===== src/rtl/uart_program_loader_pkg.sv =====
// uart_program_loader_pkg: shared types and constants for the UART program loader.
package uart_program_loader_pkg;
    localparam logic [7:0] SYNC_BYTE = 8'hA5;
    localparam int UART_DATA_BITS = 8;

    typedef enum logic [2:0] {
        ST_IDLE, ST_LEN_LO, ST_LEN_HI, ST_DATA, ST_CHECK, ST_DONE, ST_ERROR
    } loader_state_e;

    typedef enum logic [1:0] {RX_IDLE, RX_START, RX_DATA, RX_STOP} rx_state_e;

    function automatic int bytes_for(input int bits);
        return (bits + 7) / 8;
    endfunction
endpackage


===== src/rtl/uart_program_loader_if.sv =====
// uart_program_loader_if: instruction-memory write port driven by the loader.
interface uart_program_loader_if #(
    parameter int INST_W   = 16,
    parameter int I_ADDR_W = 12
);
    logic                we;
    logic [I_ADDR_W-1:0] addr;
    logic [INST_W-1:0]   wdata;

    modport master (output we, addr, wdata);
    modport slave  (input we, addr, wdata);
endinterface


===== src/rtl/uart_program_loader_rx.sv =====
// uart_rx: 8N1 receiver with 2-FF synchroniser, mid-bit sampling and glitch rejection.
module uart_rx
    import uart_program_loader_pkg::*;
#(
    parameter int CLKS_PER_BIT = 104
) (
    input  logic                      clk,
    input  logic                      rst_n,
    input  logic                      rx,
    output logic                      rx_valid,
    output logic [UART_DATA_BITS-1:0] rx_byte,
    output logic                      rx_frame_err
);
    localparam int CW = $clog2(CLKS_PER_BIT);
    localparam int IW = $clog2(UART_DATA_BITS);

    rx_state_e                 state, state_d;
    logic [2:0]                sync;
    logic [CW-1:0]             cnt, cnt_d;
    logic [IW-1:0]             bit_idx, bit_idx_d;
    logic [UART_DATA_BITS-1:0] shift_d;
    logic                      valid_d, err_d, tick_half, tick_full;

    assign tick_half = cnt == CW'(CLKS_PER_BIT / 2 - 1);
    assign tick_full = cnt == CW'(CLKS_PER_BIT - 1);

    // sync[1] is the synchronised line, sync[2] its previous value for edge detection
    always_comb begin
        state_d   = state;
        cnt_d     = cnt + 1'b1;
        bit_idx_d = bit_idx;
        shift_d   = rx_byte;
        valid_d   = 1'b0;
        err_d     = 1'b0;
        case (state)
            RX_IDLE: begin
                cnt_d   = '0;
                state_d = sync[2] && !sync[1] ? RX_START : RX_IDLE;
            end
            RX_START: if (tick_half) begin
                cnt_d     = '0;
                bit_idx_d = '0;
                state_d   = sync[1] ? RX_IDLE : RX_DATA;
            end
            RX_DATA: if (tick_full) begin
                cnt_d     = '0;
                shift_d   = {sync[1], rx_byte[UART_DATA_BITS-1:1]};
                bit_idx_d = bit_idx + 1'b1;
                state_d   = bit_idx == IW'(UART_DATA_BITS - 1) ? RX_STOP : RX_DATA;
            end
            RX_STOP: if (tick_full) begin
                cnt_d   = '0;
                valid_d = sync[1];
                err_d   = !sync[1];
                state_d = RX_IDLE;
            end
            default: state_d = RX_IDLE;
        endcase
    end

    always_ff @(posedge clk or negedge rst_n) begin
        if (!rst_n) begin
            sync         <= '1;
            state        <= RX_IDLE;
            cnt          <= '0;
            bit_idx      <= '0;
            rx_byte      <= '0;
            rx_valid     <= 1'b0;
            rx_frame_err <= 1'b0;
        end else begin
            sync         <= {sync[1:0], rx};
            state        <= state_d;
            cnt          <= cnt_d;
            bit_idx      <= bit_idx_d;
            rx_byte      <= shift_d;
            rx_valid     <= valid_d;
            rx_frame_err <= err_d;
        end
    end
endmodule


===== src/rtl/uart_program_loader.sv =====
// uart_program_loader: UART bootloader writing a checksummed image into instruction memory,
// holding the CPU in reset while loading.
module uart_program_loader
    import uart_program_loader_pkg::*;
#(
    parameter int CLK_FREQ_HZ    = 1_000_000,
    parameter int BAUD_RATE      = 9600,
    parameter int INST_W         = 16,
    parameter int I_ADDR_W       = 12,
    parameter int I_MEMORY_DEPTH = 1 << I_ADDR_W,
    parameter int TIMEOUT_CYCLES = 1_000_000
) (
    input  logic                  clk,
    input  logic                  rst_n,
    input  logic                  uart_rx,
    output logic                  cpu_run,
    uart_program_loader_if.master imem,
    output logic                  loading,
    output logic                  load_done,
    output logic                  load_error
);
    localparam int CLKS_PER_BIT = CLK_FREQ_HZ / BAUD_RATE;
    localparam int WB = bytes_for(INST_W);
    localparam int BW = WB > 1 ? $clog2(WB) : 1;
    localparam int TW = $clog2(TIMEOUT_CYCLES + 1);

    if (CLKS_PER_BIT < 4) begin : g_baud_check
        $error("CLKS_PER_BIT must be at least 4");
    end

    loader_state_e   state, state_d;
    logic            rx_valid, rx_frame_err;
    logic [7:0]      rx_byte, len_lo, sum;
    logic [15:0]     inst_cnt;
    logic [BW-1:0]   byte_idx;
    logic [WB*8-1:0] word, word_d;
    logic [TW-1:0]   idle_cnt;
    logic            idle_like, timeout, too_big, take, last_byte;

    uart_rx #(.CLKS_PER_BIT(CLKS_PER_BIT)) u_rx (
        .clk          (clk),
        .rst_n        (rst_n),
        .rx           (uart_rx),
        .rx_valid     (rx_valid),
        .rx_byte      (rx_byte),
        .rx_frame_err (rx_frame_err)
    );

    assign idle_like = state inside {ST_IDLE, ST_DONE, ST_ERROR};
    assign loading   = !idle_like;
    assign timeout   = loading && !rx_valid && idle_cnt == TW'(TIMEOUT_CYCLES - 1);
    assign too_big   = 32'({rx_byte, len_lo}) * 32'(WB) > 32'(I_MEMORY_DEPTH);
    assign last_byte = byte_idx == BW'(WB - 1);
    assign take      = rx_valid && state == ST_DATA;

    // The final write is followed by one more DATA cycle so the strobe never leaks into CHECK
    always_comb begin
        word_d = word;
        word_d[byte_idx*8 +: 8] = rx_byte;
        state_d = state;
        if (idle_like)
            state_d = rx_valid && rx_byte == SYNC_BYTE ? ST_LEN_LO : state;
        else if (rx_frame_err || timeout)
            state_d = ST_ERROR;
        else
            case (state)
                ST_LEN_LO: state_d = rx_valid ? ST_LEN_HI : state;
                ST_LEN_HI: state_d = !rx_valid ? state : too_big ? ST_ERROR :
                                     {rx_byte, len_lo} == 16'd0 ? ST_CHECK : ST_DATA;
                ST_DATA:   state_d = imem.we && inst_cnt == 16'd0 ? ST_CHECK : state;
                ST_CHECK:  state_d = !rx_valid ? state : rx_byte == sum ? ST_DONE : ST_ERROR;
                default:   state_d = state;
            endcase
    end

    always_ff @(posedge clk or negedge rst_n) begin
        if (!rst_n) state <= ST_IDLE;
        else        state <= state_d;
    end

    always_ff @(posedge clk or negedge rst_n) begin
        if (!rst_n) begin
            cpu_run    <= 1'b1;
            load_done  <= 1'b0;
            load_error <= 1'b0;
            imem.we    <= 1'b0;
            imem.addr  <= '0;
            imem.wdata <= '0;
            len_lo     <= '0;
            sum        <= '0;
            inst_cnt   <= '0;
            byte_idx   <= '0;
            word       <= '0;
            idle_cnt   <= '0;
        end else begin
            load_done <= 1'b0;
            imem.we   <= 1'b0;
            idle_cnt  <= rx_valid || !loading ? '0 : idle_cnt + 1'b1;
            if (imem.we) imem.addr <= imem.addr + I_ADDR_W'(WB);
            if (idle_like && state_d == ST_LEN_LO) begin
                cpu_run    <= 1'b0;
                load_error <= 1'b0;
                imem.addr  <= '0;
                sum        <= '0;
                byte_idx   <= '0;
            end
            if (state == ST_LEN_LO && rx_valid) len_lo <= rx_byte;
            if (state == ST_LEN_HI && rx_valid) inst_cnt <= {rx_byte, len_lo};
            if (take) begin
                sum      <= sum + rx_byte;
                word     <= word_d;
                byte_idx <= last_byte ? '0 : byte_idx + 1'b1;
                if (last_byte) begin
                    imem.we    <= 1'b1;
                    imem.wdata <= word_d[INST_W-1:0];
                    inst_cnt   <= inst_cnt - 1'b1;
                end
            end
            if (state == ST_CHECK && state_d == ST_DONE) begin
                cpu_run   <= 1'b1;
                load_done <= 1'b1;
            end
            if (loading && state_d == ST_ERROR) begin
                cpu_run    <= 1'b0;
                load_error <= 1'b1;
            end
        end
    end
endmodule


===== src/flat_wrapper.sv =====
// flat-port wrapper written by rule: the top's interface ports become plain ports
module uart_program_loader_flat import uart_program_loader_pkg::*;
#(
    parameter int CLK_FREQ_HZ    = 1_000_000,
    parameter int BAUD_RATE      = 9600,
    parameter int INST_W         = 16,
    parameter int I_ADDR_W       = 12,
    parameter int I_MEMORY_DEPTH = 1 << I_ADDR_W,
    parameter int TIMEOUT_CYCLES = 1_000_000
)
  (clk, rst_n, uart_rx, cpu_run, loading, load_done, load_error, imem_we, imem_addr, imem_wdata);
  uart_program_loader_if #(.INST_W(INST_W), .I_ADDR_W(I_ADDR_W)) imem_i ();
  input  logic clk;
  input  logic rst_n;
  input  logic uart_rx;
  output logic cpu_run;
  output logic loading;
  output logic load_done;
  output logic load_error;
  output wire logic [$bits(imem_i.we)-1:0] imem_we;
  output wire logic [$bits(imem_i.addr)-1:0] imem_addr;
  output wire logic [$bits(imem_i.wdata)-1:0] imem_wdata;
  assign imem_we = imem_i.we;
  assign imem_addr = imem_i.addr;
  assign imem_wdata = imem_i.wdata;
  uart_program_loader #(.CLK_FREQ_HZ(CLK_FREQ_HZ), .BAUD_RATE(BAUD_RATE), .INST_W(INST_W), .I_ADDR_W(I_ADDR_W), .I_MEMORY_DEPTH(I_MEMORY_DEPTH), .TIMEOUT_CYCLES(TIMEOUT_CYCLES)) u_core (.clk(clk), .rst_n(rst_n), .uart_rx(uart_rx), .cpu_run(cpu_run), .imem(imem_i), .loading(loading), .load_done(load_done), .load_error(load_error));
endmodule

===== config.mk =====
export PLATFORM = ihp-sg13g2
export DESIGN_NAME = uart_program_loader_flat
export DESIGN_NICKNAME = d
export VERILOG_FILES = /design/src/rtl/uart_program_loader_pkg.sv /design/src/rtl/uart_program_loader_if.sv /design/src/rtl/uart_program_loader_rx.sv /design/src/rtl/uart_program_loader.sv /design/src/flat_wrapper.sv
export SDC_FILE = /design/constraint.sdc
export NUM_CORES = 1
export LEC_CHECK = 0
export BUFFER_PORTS_ARGS = -buffer_cell sg13g2_buf_2
export CAP_MARGIN = 20
export CORE_MARGIN = 18
export CORE_UTILIZATION = 45
export DETAILED_ROUTE_END_ITERATION = 8
export GPL_TIMING_DRIVEN = 0
export PLACE_DENSITY = 0.62
export SETUP_SLACK_MARGIN = 0.15
export SLEW_MARGIN = 20
export SYNTH_ARGS = -nofsm -noshare
export SYNTH_HDL_FRONTEND = slang
export SYNTH_HIERARCHICAL = 1
export SYNTH_SLANG_ARGS = --single-unit
export TNS_END_PERCENT = 1

===== constraint.sdc =====
create_clock -name clk -period 4.18 [get_ports clk]
set_input_delay 0.836 -clock clk [delete_from_list [all_inputs] [get_ports clk]]
set_output_delay 0.836 -clock clk [all_outputs]
set_load 0.005 [all_outputs]

# Yosys cells after proc, flatten, opt, wreduce, memory -nomap -nowiden
# Cells that the tools add are included.
# word_totals
wordCells	129
ff_bits	129
out_inout_bits	33
# classes
n_eq_ne	21
shift	2
add_sub_neg	8
reduce_logical	31
order_cmp	1
muxes	46
# ops
op	n
$mux W16	3
$neg A4 Y34	1
$shift A8 B34 Y16 const A	1
$shiftx A8 B34 Y16	1
$mux W3	11
$logic_not A16 Y1	2
$mux W12	2
$pmux W7 S3	1
$add A20 B1 Y20 const B	1
$eq A20 B20 Y1 const B	1
$mux W20	1
$eq A3 B3 Y1 const B	6
$gt A17 B13 Y1 const B	1
$bwmux W16	1
$mux W8	2
$sub A16 B1 Y16 const B	1
$mux W1	15
$mux W7	2
$add A12 B2 Y12 const B	1
$pmux W3 S4	1
$logic_and A1 B1 Y1	11
$mux W2	5
$add A8 B8 Y8	1
$eq A8 B8 Y1	1
other kinds (22)	36

# Logic depth before layout (Yosys ltp)
# Gate-level depths: netlist (run 1).
# logic_depth
word_depth	13
ltp_mapped	11
depth_no_buf	8

# Modules after synthesis
# Netlist (run 1), hierarchy kept.
# by_module_without_submodules
module	instances	cells_each	area_each_um2	seq_area_each_um2
uart_program_loader	1	523	8968.3	4653.9
uart_rx	1	104	2064.7	1224.7

# Worst setup path before layout (run 1)
# OpenSTA, ideal clock, no wires.
# synth_path
path_kind	register -> register
from	register u_core.idle_cnt[1]
to	register u_core.idle_cnt[18]
stages_incl_launch_ff	11
path_buffers	2
t_arrival_ns	1.396
slack_ns	2.667
cell_sequence	dfrbpq_1 and4_1 buf_8 and4_2 and4_1 buf_8 nand4_1 nor2_2 nand2_2 nor3_2 a21o_1
# synth_between
elab_chain_len	2
# synth_rtl
item	line_no	rtl
start, declared	uart_program_loader.sv:37	logic [TW-1:0] idle_cnt;
start signal, assigned	uart_program_loader.sv:98	idle_cnt <= rx_valid || !loading ? '0 : idle_cnt + 1'b1;
$add A20 B1 Y20	uart_program_loader.sv:98	
$mux W20	uart_program_loader.sv:98	
# Every way passes these cells.
# A chain may end at the register's enable or synchronous reset.

# Worst setup path after layout (run 1)
# layout_path
from	register u_core.state[0]
to	output loading
# layout_between
elab_chain_len	3
word_cells_on_any_way	5
classes_between	eq/ne (2); reduce/logical (3)
# layout_rtl
item	line_no	rtl
start, declared	uart_program_loader.sv:31	loader_state_e state, state_d;
start signal, assigned	uart_program_loader.sv:78	else state <= state_d;
$eq A3 B3 Y1 / $logic_not A3 Y1 (equally long branches)	uart_program_loader.sv:49	assign idle_like = state inside {ST_IDLE, ST_DONE, ST_ERROR};
$reduce_bool A3 Y1 *	uart_program_loader.sv:49	
$logic_not A1 Y1 *	uart_program_loader.sv:50	assign loading = !idle_like;
end, declared	flat_wrapper.sv:17	output logic loading;
# Mark *: on every way between the ends. The rest lies on a longest branch, timed or not.

==> results of run 1 <==
[state kept, by name (all words and copies together), names as in the netlist, 2 cells and up]
register and flops:
u_core/inst_cnt 16, u_core/word 8, u_core/u_rx/sync 3, u_core/u_rx/cnt 7
u_core/idle_cnt 20, u_core/u_rx/rx_byte 8, u_core/state 3, u_core/sum 8
u_core/imem.addr 11, u_core/u_rx/bit_idx 3, u_core/u_rx/state 2, u_core/imem.wdata 16
u_core/len_lo 8
[worst register-to-register path, stage delays in order (launching register included)]
cell and delay, ns:
dfrbpq_1 0.20, buf_8 0.09, buf_1 0.17, inv_2 0.14, nand4_1 0.15, nor4_1 0.41
and2_1 0.18, buf_2 0.11, nor2_1 0.07, buf_1 0.17, a21o_1 0.15, a21o_1 0.11
[cells in the mapped netlist, types with 5 or more instances]
cell / number
o21ai_1: 48
a221oi_1: 12
inv_1: 26
nor3_1: 10
xor2_1: 23
nor4_1: 9
and3_1: 6
mux2_1: 35
buf_4: 5
nand4_1: 17
nand2b_1: 9
xnor2_1: 28
nor2b_1: 6
or2_1: 7
dfrbpq_1: 120
nand2_1: 58
and2_1: 6
nand3_1: 24
nor2_1: 74
buf_1: 29
a21o_1: 9
a22oi_1: 8
a21oi_1: 24
buf_2: 6
[report_power, final]
part,internal [mW],switching (mW)
registers,1.59,0.0179
logic,0.0248,0.0373
clock network,1.14,0.445
[cell type report]
cell class	count	area, sq um	area share [%]
Buffer	43	408	3.09
Clock buffer	49	1500	11.4
Clock inverter	8	43.5	0.329
Inverter	29	163	1.24
Multi-Input combinational cell	434	4580	34.6
Sequential cell	120	5880	44.5
Tie cell	1	7.26	0.0549
Timing Repair Buffer	79	635	4.81
[cell families after synthesis]
| kind of cell | count (synthesis) |
|---|---|
| xor gates and xnor gates | 51 |
| muxes | 35 |
| DFF | 120 |
| and+or+nand+nor | 247 |
| other | 1 |
| buffers and inverters | 72 |
| AOI/OAI and AO/OA | 101 |
[how the worst min path moves through the flow]
stage                                        from                             to  slack, ns
floorplan           u_core/u_rx/sync[0]$_DFF_PN1_  u_core/u_rx/sync[1]$_DFF_PN1_       0.18
global placement    u_core/u_rx/sync[0]$_DFF_PN1_  u_core/u_rx/sync[1]$_DFF_PN1_       0.18
detailed placement  u_core/u_rx/sync[0]$_DFF_PN1_  u_core/u_rx/sync[1]$_DFF_PN1_       0.19
CTS                 u_core/u_rx/sync[0]$_DFF_PN1_  u_core/u_rx/sync[1]$_DFF_PN1_       0.19
global route        u_core/u_rx/sync[0]$_DFF_PN1_  u_core/u_rx/sync[1]$_DFF_PN1_       0.20
finish              u_core/u_rx/sync[0]$_DFF_PN1_  u_core/u_rx/sync[1]$_DFF_PN1_       0.19
[layer usage]
layer   global-route usage [%]  wire length [microns]  vias up
Metal1                       -                      -     2512
Metal2                    18.3                  10400     2220
Metal3                    12.2                   9100       99
Metal4                       0                    394        0
Metal5                       0                      0        -
[cells in the final DEF (no fill, tap or decap), types with 2 or more instances in the layout]
| cell | instances |
|---|---|
| nand2b_1 | 9 |
| and2_1 | 6 |
| a221oi_1 | 12 |
| or2_1 | 7 |
| and3_1 | 6 |
| a21o_1 | 9 |
| nand3b_1 | 4 |
| nor2_1 | 74 |
| xnor2_1 | 28 |
| and4_1 | 3 |
| inv_2 | 3 |
| buf_16 | 16 |
| nor3_1 | 10 |
| dfrbpq_1 | 120 |
| a21oi_1 | 24 |
| nand2_2 | 2 |
| nor4_1 | 9 |
| nor3_2 | 2 |
| nand2_1 | 58 |
| buf_1 | 74 |
| xor2_1 | 23 |
| a22oi_1 | 8 |
| mux2_1 | 35 |
| o21ai_1 | 48 |
| nand4_1 | 17 |
| nand3_1 | 24 |
| or3_1 | 3 |
| buf_4 | 5 |
| or4_1 | 3 |
| inv_1 | 34 |
| buf_2 | 40 |
| nor2b_1 | 6 |
| buf_8 | 36 |
[stage by stage]
| stage | hold WS (ns) | setup slack [ns] |
|---|---|---|
| after floorplan | 0.184 | 2.67 |
| after global placement | 0.184 | 1.62 |
| after detailed placement | 0.186 | 2.15 |
| after CTS | 0.192 | 2.09 |
| after global routing | 0.199 | 1.99 |
| final | 0.191 | 2.12 |
==> flow_summary.toml, run 1 <==
[logic_synthesis]
synth_comb_area_leader = "simple AND/OR/NAND/NOR gates"
synth_xor_area_share_pct = 6.71
synth_flop_cell = "dfrbpq_1"
synth_compound_area_share_pct = 9.32
synthesis.nets = 630
synthSimpleGateAreaFrac_pct = 19.7
netlist_instances = 627
yosysWarnings = 5
ys_seq_area_share_pct = 53.3
synth_top_cell_area_share_pct = 53.3
ys_ff_latch = 120
yosysUniqueCellTypes = 37
synth_mux_area_share_pct = 5.76
synth.avg_cell_area_sq_um = 17.6
synth.largest_area_cell = "dfrbpq_1"
synth.area.top_cells = "dfrbpq_1 53%, mux2_1 5.8%, nor2_1 4.9%"
synth_area_sq_um = 11000

[critical_path]
endpoint = "loading"
slowest_stage = "dfrbpq_1"
worst-path-stages = 6
critical_path.startpoint = "u_core/state[0]$_DFF_PN0_"
worst-path-buf-inv = 4
ff2ff_setup_slack_ns = 2.13
reg2reg_from = "u_core/u_rx/rx_byte[4]$_DFFE_PN0P_"
crit_required_ns = 3.34
cp_max_fo = 8
startpoint_type = "register"
worst-r2r-cell-count = 11
cp.arrival_ns = 1.23
path_cells = "buf_4 > buf_1 > nand3b_1 > nand3_1 > inv_1 > buf_2"
r2r_end = "u_core/sum[6]$_DFFE_PN0P_"
critPathKind = "register to output pin"
worst_path_largest_cell_delay_ns = 0.20
cp-end-kind = "output pin"
cp_top_family = "buffers and inverters"

[sta]
setup_tns_ns = 0
finalHoldViolCount = 0
slew_headroom_pct = 81.6
setup_violations = 0
fmax_mhz = 485
fin_crit_sh_pct = 49.4
skew_ns = 0.00531
fin_crit_ns = 2.06
drv_fanout = 1
drv_slew = 0
worst_slew_pin_slew_ns = 0.462
rsz0062_at_grt = "false"

[place]
port_buffers = 34
dp_cells = 706
place_congestion = 0.470
place_hpwl_microns = 14400
dpl_cell_area_sq_um = 11700

[final_layout]
syn2layout_area_growth_pct = 19.8
layout.nets = 760
diodes = 0
drive_gt1_share_pct = 14.2
num-fill-cells = 1294
post-route-util_pct = 54.7
instances_no_fill = 763
final_area_sq_um = 13200

[power]
total_power_mw = 3.25
p_leak_nw = 775
peakVddDrop_v = 0.00454
pwr_density_cell_nw_per_um2 = 246

[grt]
grt_max_degree = 17
grt_pass1_wl_microns = 32000
overflow = 0
grt_util_all_layers_pct = 7.46
antenna_found_initial = 0
grt_pass1_vias = 4991

[routing]
antenna_left = 0
first_iter_violations = 388
dr.pass1.iters = 6
route.final.wire_length_microns = 19900
dr_total_vias = 4831
drc = 0
wl_per_cell_microns = 26.1
viasPerCell = 6.33

[cts]
cts_tree = "done"
cts_buffers = 49
post_cts_resized = 0
h-tree-depth = 5
cts_sinks = 120
cts_hold_buf = 0
root_buffer = "buf_8"
clkTransAtPathRegs_ns = 0.02
clk_latency_ns = 0.37
ctsLongestPathBuffers = 3
cts_setup_buffers = 0

[die]
num_io_pins = 36
taps = 0
start_util_pct = 45.6
rows = 41
coreArea_sq_um = 24200
dieArea_sq_um = 37100
dieWidth_microns = 193
die_y_microns = 193

[worst_hold_path]
hold_class = "register to register"
min_path_cells = 0

[run_status]
status = "finished with violations"
failed_checks = "fanout limit"

[run]
maxCapViolations = 0
Note: power is estimated with default switching activity, not from simulation.
==> inputs of run 2 (changes only) <==
ABC_AREA = 1   (was default)
clock period = 2.14 ns   (was 4.18 ns; I/O delays follow)
==> run 2 against run 1 <==
  * The flow still finishes with violations (fanout limit)
  * Count of clock-buffer cells in the layout stayed put
  * Clock skew increased by 0.0062 ns
  * Register-to-register slack worse by 2.0 ns
  * Critical path depth grew 10
==> flow_summary.toml, run 2 <==
[run_status]
status = "finished with violations"
failed_checks = "fanout limit"

[place]
port_buffers = 34
place_congestion = 0.456
dpl_cell_area_sq_um = 11300
place_hpwl_microns = 14200
dp_cells = 756
place_ws_ns = -0.00689

[run]
maxCapViolations = 0

[critical_path]
crit_required_ns = 2.39
worst-r2r-cell-count = 16
critPathKind = "register to register"
cp-end-kind = "register"
cp.arrival_ns = 2.25
reg2reg_from = "u_core/inst_cnt[1]$_DFFE_PN0P_"
r2r_end = "u_core/imem.addr[4]$_DFFE_PN0P_"
cp_max_fo = 8
startpoint_type = "register"
ff2ff_setup_slack_ns = 0.14

[logic_synthesis]
yosysUniqueCellTypes = 33
synth_flop_cell = "dfrbpq_1"
ys_seq_area_share_pct = 55.0
netlist_instances = 686
synthTopCellsByCount = "120 x dfrbpq_1, 99 x nand2_1, 94 x inv_1"
yosysMostFrequentCell = "dfrbpq_1"
ys_ff_latch = 120
synth_top_cell_area_share_pct = 55.0
synth.avg_cell_area_sq_um = 15.6
yosysWarnings = 5
synth.area.top_cells = "dfrbpq_1 55%, nand2_1 6.7%, nor2_1 5.8%"
synthesis.nets = 689
synth.largest_area_cell = "dfrbpq_1"
synth_area_sq_um = 10700

[die]
coreArea_sq_um = 23200
die_y_microns = 190
start_util_pct = 46.0
rows = 40
dieWidth_microns = 190
dieArea_sq_um = 36100
taps = 0
num_io_pins = 36

[sta]
rsz0062_at_grt = "true"
fin_crit_ns = 2.00
skew_ns = 0.0115
setup_tns_ns = 0
finalHoldViolCount = 0
worst_slew_pin_slew_ns = 0.327
setup_ws_ns = 0.142
drv_slew = 0
fin_crit_sh_pct = 93.4
slew_headroom_pct = 86.9
fmax_mhz = 501
drv_fanout = 1
setup_violations = 0

[routing]
wl_per_cell_microns = 23.7
antenna_left = 0
dr.pass1.iters = 4
viasPerCell = 6.08
first_iter_violations = 313
dr_total_vias = 5050
drc = 0
route.final.wire_length_microns = 19600

[cts]
root_buffer = "buf_8"
clkTransAtPathRegs_ns = 0.02
clk_latency_ns = 0.37
cts_sinks = 120
ctsLongestPathBuffers = 3
cts_hold_buf = 0
cts_buffers = 49
cts_tree = "done"
h-tree-depth = 5

[final_layout]
final_area_sq_um = 13000
layout.nets = 827
syn2layout_area_growth_pct = 22.0
reg_top3 = "u_core/idle_cnt: 20 flops, u_core/imem.wdata: 16 flops, u_core/inst_cnt: 16 flops"
largest_register = "u_core/idle_cnt"
diodes = 0
final_cell_mix = "118 x dfrbpq_1, 101 x inv_1, 99 x nand2_1"
instances_no_fill = 830
final_common_cell = "dfrbpq_1"
drive_gt1_share_pct = 17.0
largest_reg_flops = 20
num-fill-cells = 1253

[grt]
grt_max_degree = 17
overflow = 0
antenna_found_initial = 0
grt_pass1_wl_microns = 32100
grt_util_all_layers_pct = 7.59
grt_pass1_vias = 5143

[worst_hold_path]
hp-start = "uart_rx"
min_path_cells = 2
whs_endpoint = "u_core/u_rx/sync[0]$_DFF_PN1_"
hold_class = "primary input to register"

[power]
p_leak_nw = 722
pwr_density_cell_nw_per_um2 = 476
peakVddDrop_v = 0.0209
## run 2: cell types whose count changed in the layout (fill, tap and decap cells not counted), moves of 17 or more
cell | before | now
inv_1 | 34 | 101
mux2_1 | 35 | 7
nor3_1 | 10 | 36
xnor2_1 | 28 | 7
nand2_1 | 58 | 99
xor2_1 | 23 | 6
## run 2: layout make-up
cell class | count | area, sq um | area share (%)
flip-flops and latches | 120 | 5880 | 45.1
plain buffers | 25 | 250 | 1.92
multi-input cells | 443 | 4060 | 31.1
clock buffers | 49 | 1500 | 11.5
clock inverters | 8 | 43.5 | 0.334
inverters | 97 | 535 | 4.11
repair buffers | 87 | 755 | 5.79
tie cells | 1 | 7.26 | 0.0557
## run 2: metal layers
metal	GRT usage (%)	vias up	routed length (microns)	share of wire, %
Metal1	-	2605	-	-
Metal2	20.0	2332	10800	55
Metal3	11.2	108	8180	42
Metal4	0.186	5	629	3.2
Metal5	0	-	39	0.20
## run 2: logic make-up (layout without fill, tap and decap cells)
kind of cell,count (synthesis),in the layout,synth area share (%)
xor+xnor,13,13,1.77
simple gates,325,325,26.0
compound gates,98,98,8.69
flops,120,120,55.0
mux,7,7,1.19
buf+inv,122,266,7.30
other cells,1,1,0.0679
## run 2: worst max-delay path, stage by stage (launching register included)
cell	delay, ns
dfrbpq_2	0.18
nor2_2	0.08
nand4_1	0.19
nor3_2	0.17
nand4_1	0.13
buf_2	0.11
nor3_2	0.13
nand4_1	0.17
nand2_2	0.08
nand2_2	0.07
a21oi_2	0.08
nand3_1	0.10
buf_4	0.11
inv_2	0.04
buf_8	0.07
buf_4	0.11
nor3_1	0.04
## run 2: through the flow
step           total power [mW]  utilization, %  hold WS, ns
2_1_floorplan              3.08               -        0.184
3_3_place_gp               3.12            47.3        0.185
3_5_place_dp               3.13            48.5        0.187
4_1_cts                    6.24            55.4        0.155
5_1_grt                    6.38            56.1        0.134
6_report                   6.21            56.1        0.169
## run 2: power breakdown
group          total (mW)  switching (mW)  internal (mW)
clock network        3.10           0.880           2.22
registers            3.05         0.00415           3.05
logic              0.0518          0.0407         0.0111
## run 2: how the worst max path moves through the flow
stage | from | to | slack, ns | cells past startpoint
finish | u_core/inst_cnt[1]$_DFFE_PN0P_ | u_core/imem.addr[4]$_DFFE_PN0P_ | 0.14 | 16
global route | u_core/inst_cnt[1]$_DFFE_PN0P_ | u_core/sum[0]$_DFFE_PN0P_ | 0.03 | 16
CTS | u_core/u_rx/rx_byte[4]$_DFFE_PN0P_ | u_core/sum[5]$_DFFE_PN0P_ | 0.16 | 15
detailed placement | u_core/inst_cnt[0]$_DFFE_PN0P_ | u_core/sum[5]$_DFFE_PN0P_ | -0.007 | 14
global placement | rst_n | u_core/imem.wdata[9]$_DFFE_PN0P_ | -0.04 | 1
floorplan | u_core/inst_cnt[0]$_DFFE_PN0P_ | u_core/sum[3]$_DFFE_PN0P_ | 0.54 | 13
## run 2: timing repair
item	4_1_cts	5_1_grt
setup buffers	5	12
pin swaps	4	10
setup endpoints to repair	16	20
resized for setup	5	13
==> inputs of run 3 (changes only) <==
CTS_BUF_LIST = sg13g2_buf_16   (was default)
SYNTH_HIERARCHICAL = default   (was 1)
==> run 3 against run 2 <==
  * The flow finishes with violations (fanout limit, setup timing)
  * Flip-flop and latch count did not move
  * Sequential share of layout area shrank 2.7 points
  * Worst hold slack better by 0.021 ns
  * Sequential power hardly changed
  * Worst setup slack worse by 0.15 ns
  * Final cell count increased by 1.2%
  * Global-route usage rose by 0.27 points
  * Fmax is 7.0% lower
  * Clock skew down 0.0078 ns
  * Count of clock-buffer cells in the layout unchanged
  * Area after synthesis decreased by 2.0%
  * Critical endpoint is now u_core.inst_cnt[14]$_DFFE_PN0P_
  * Power up 21%
==> flow_summary.toml, run 3 <==
[critical_path]
cp-end-kind = "register"
crit_required_ns = 2.29
critical_path.startpoint = "u_core.inst_cnt[1]$_DFFE_PN0P_"
cp.arrival_ns = 2.30
critPathKind = "register to register"
cp_max_fo = 3
reg2reg_from = "u_core.inst_cnt[1]$_DFFE_PN0P_"
ff2ff_setup_slack_ns = -0.009
startpoint_type = "register"

[cts]
clk_latency_ns = 0.28
cts_sinks = 120
cts_hold_buf = 0
cts_buffers = 49
cts_tree = "done"
h-tree-depth = 5
root_buffer = "buf_16"
ctsLongestPathBuffers = 3
clkTransAtPathRegs_ns = 0.02

[grt]
metal2_usage_pct = 20.3
antenna_found_initial = 0
grt_pass1_wl_microns = 32800
overflow = 0
grt_max_degree = 17
grt.metal3_usage_pct = 12.0
metal4_usage_pct = 0.0626
grt_util_all_layers_pct = 7.86
globalRoute.busiestLayer = "Metal2"
grt_pass1_vias = 5068

[sta]
skew_ns = 0.00371
worst_slew_pin_slew_ns = 0.378
fin_crit_ns = 2.15
drv_fanout = 1
fmax_mhz = 465
setup_violations = 1
fin_crit_sh_pct = 100
rsz0062_at_grt = "true"
holdWs_ns = 0.190
finalHoldViolCount = 0
drv_slew = 0
slew_headroom_pct = 84.9
setup_ws_ns = -0.00940

[power]
peakVddDrop_v = 0.0160
p_leak_nw = 683
pwr_density_cell_nw_per_um2 = 539

[die]
dieArea_sq_um = 35500
die_y_microns = 189
rows = 40
dieWidth_microns = 189
taps = 0
coreArea_sq_um = 23000
start_util_pct = 45.5
num_io_pins = 36

[final_layout]
drive_gt1_share_pct = 18.3
largest_reg_flops = 20
diodes = 0
final_common_cell = "dfrbpq_1"
syn2layout_area_growth_pct = 32.6
reg_top3 = "u_core.idle_cnt: 20 flops, u_core.imem.wdata: 16 flops, u_core.inst_cnt: 16 flops"
largest_register = "u_core.idle_cnt"
final_cell_mix = "116 x dfrbpq_1, 98 x buf_1, 97 x inv_1"
layout.nets = 837
instances_no_fill = 840
post-route-util_pct = 60.3

[logic_synthesis]
netlist_instances = 657
synth.largest_area_cell = "dfrbpq_1"
yosysWarnings = 1
synth_area_sq_um = 10500
synth.avg_cell_area_sq_um = 15.9
yosysMostFrequentCell = "dfrbpq_1"
ys_seq_area_share_pct = 56.2
synth.area.top_cells = "dfrbpq_1 56%, nand2_1 6.9%, o21ai_1 6.2%"
synthTopCellsByCount = "120 x dfrbpq_1, 99 x nand2_1, 94 x inv_1"
synthesis.nets = 660
synth_top_cell_area_share_pct = 56.2
synth_flop_cell = "dfrbpq_1"
yosysUniqueCellTypes = 31
ys_ff_latch = 120

[run]
maxCapViolations = 0

[routing]
route.final.wire_length_microns = 20500
antenna_left = 0
dr.pass1.iters = 4
drc = 0
first_iter_violations = 299
wl_per_cell_microns = 24.4
dr_total_vias = 5020
viasPerCell = 5.98

[place]
port_buffers = 34
place_hpwl_microns = 13600
place_congestion = 0.489
dp_cells = 725

[run_status]
status = "finished with violations"
failed_checks = "fanout limit, setup timing"

[worst_hold_path]
hp-start = "u_core.u_rx.sync[0]$_DFF_PN1_"
hold_class = "register to register"
-- run 3: cell count changes after synthesis, moves of 3 or more --
cell / before / now
a21oi_1: 34 / 30
nand2_2: 15 / 6
nand3_1: 31 / 24
nor2_1: 85 / 62
nor3_1: 41 / 35
nor4_1: 9 / 12
o21ai_1: 51 / 71
xnor2_1: 7 / 4
-- run 3: per-layer routing --
metal / part of all wire [%] / vias up / wire [microns]
Metal1: - / 2616 / -
Metal2: 54 / 2299 / 11000
Metal4: 3.4 / 0 / 697
Metal5: 0 / - / 0
Metal3: 43 / 105 / 8780
-- run 3: timing repair --
action	in CTS	in global routing
setup endpoints to repair	24	42
pin swaps	9	20
setup buffers	47	11
gates resized for setup	12	31
-- run 3: metrics by stage --
step / cell area (sq um) / TNS [ns] / power [mW] / setup WS, ns
after floorplan: 10500 / 0 / 3.08 / 0.274
after global placement: 10800 / -1.54 / 3.12 / -0.0819
after detailed placement: 11000 / -4.76 / 3.12 / -0.294
after CTS: 13700 / 0 / 7.52 / 0.105
after global routing: 13900 / -1.66 / 7.65 / -0.176
final: 13900 / -0.00940 / 7.48 / -0.00940
-- run 3: power by group --
group / internal, mW / switching [mW] / total, mW
registers: 3.05 / 0.00324 / 3.05
logic: 0.0101 / 0.0400 / 0.0502
clock network: 3.32 / 1.06 / 4.38
-- run 3: final timing paths --
path	end	cells after the start
min reg2reg	u_core.u_rx.sync[1]$_DFF_PN1_	0
max reg2reg	u_core.inst_cnt[14]$_DFFE_PN0P_	20
min in group asynchronous	u_core.inst_cnt[1]$_DFFE_PN0P_	2
min	u_core.u_rx.sync[1]$_DFF_PN1_	0
max in group asynchronous	u_core.u_rx.rx_byte[4]$_DFFE_PN0P_	4
max	u_core.inst_cnt[14]$_DFFE_PN0P_	20
-- run 3: final cells by class --
class	instances	area, sq um
buffer	25	263
clock buffer	49	2220
clock inverter	8	43.5
fill	1162	9130
inverter	96	535
multi-input combinational	415	3880
sequential	120	5890
tie	1	7.26
timing repair buffer	126	1040
-- run 3: worst max-delay path, cell delays in order (launching register included) --
cell and delay, ns:
dfrbpq_2 0.18, nor2_2 0.07, nand4_1 0.15, nor3_2 0.13, nand3_1 0.18, nor3_2 0.13, nand3_1 0.14, buf_1 0.10
buf_1 0.07, buf_1 0.06, buf_1 0.07, buf_1 0.07, buf_1 0.07, buf_2 0.08, buf_2 0.07, buf_1 0.07
buf_2 0.09, nor2_2 0.06, nor2b_1 0.04, o21ai_1 0.10, nand3_1 0.09
-- run 3: logic make-up after synthesis --
logic type / Yosys count / share of synthesized area [%]
XOR/XNOR: 12 / 1.66
other: 1 / 0.0693
AND/OR/NAND/NOR: 281 / 23.0
buffers and inverters: 121 / 7.45
flip-flops: 120 / 56.2
AO/OA/AOI/OAI: 114 / 10.2
multiplexers: 8 / 1.39
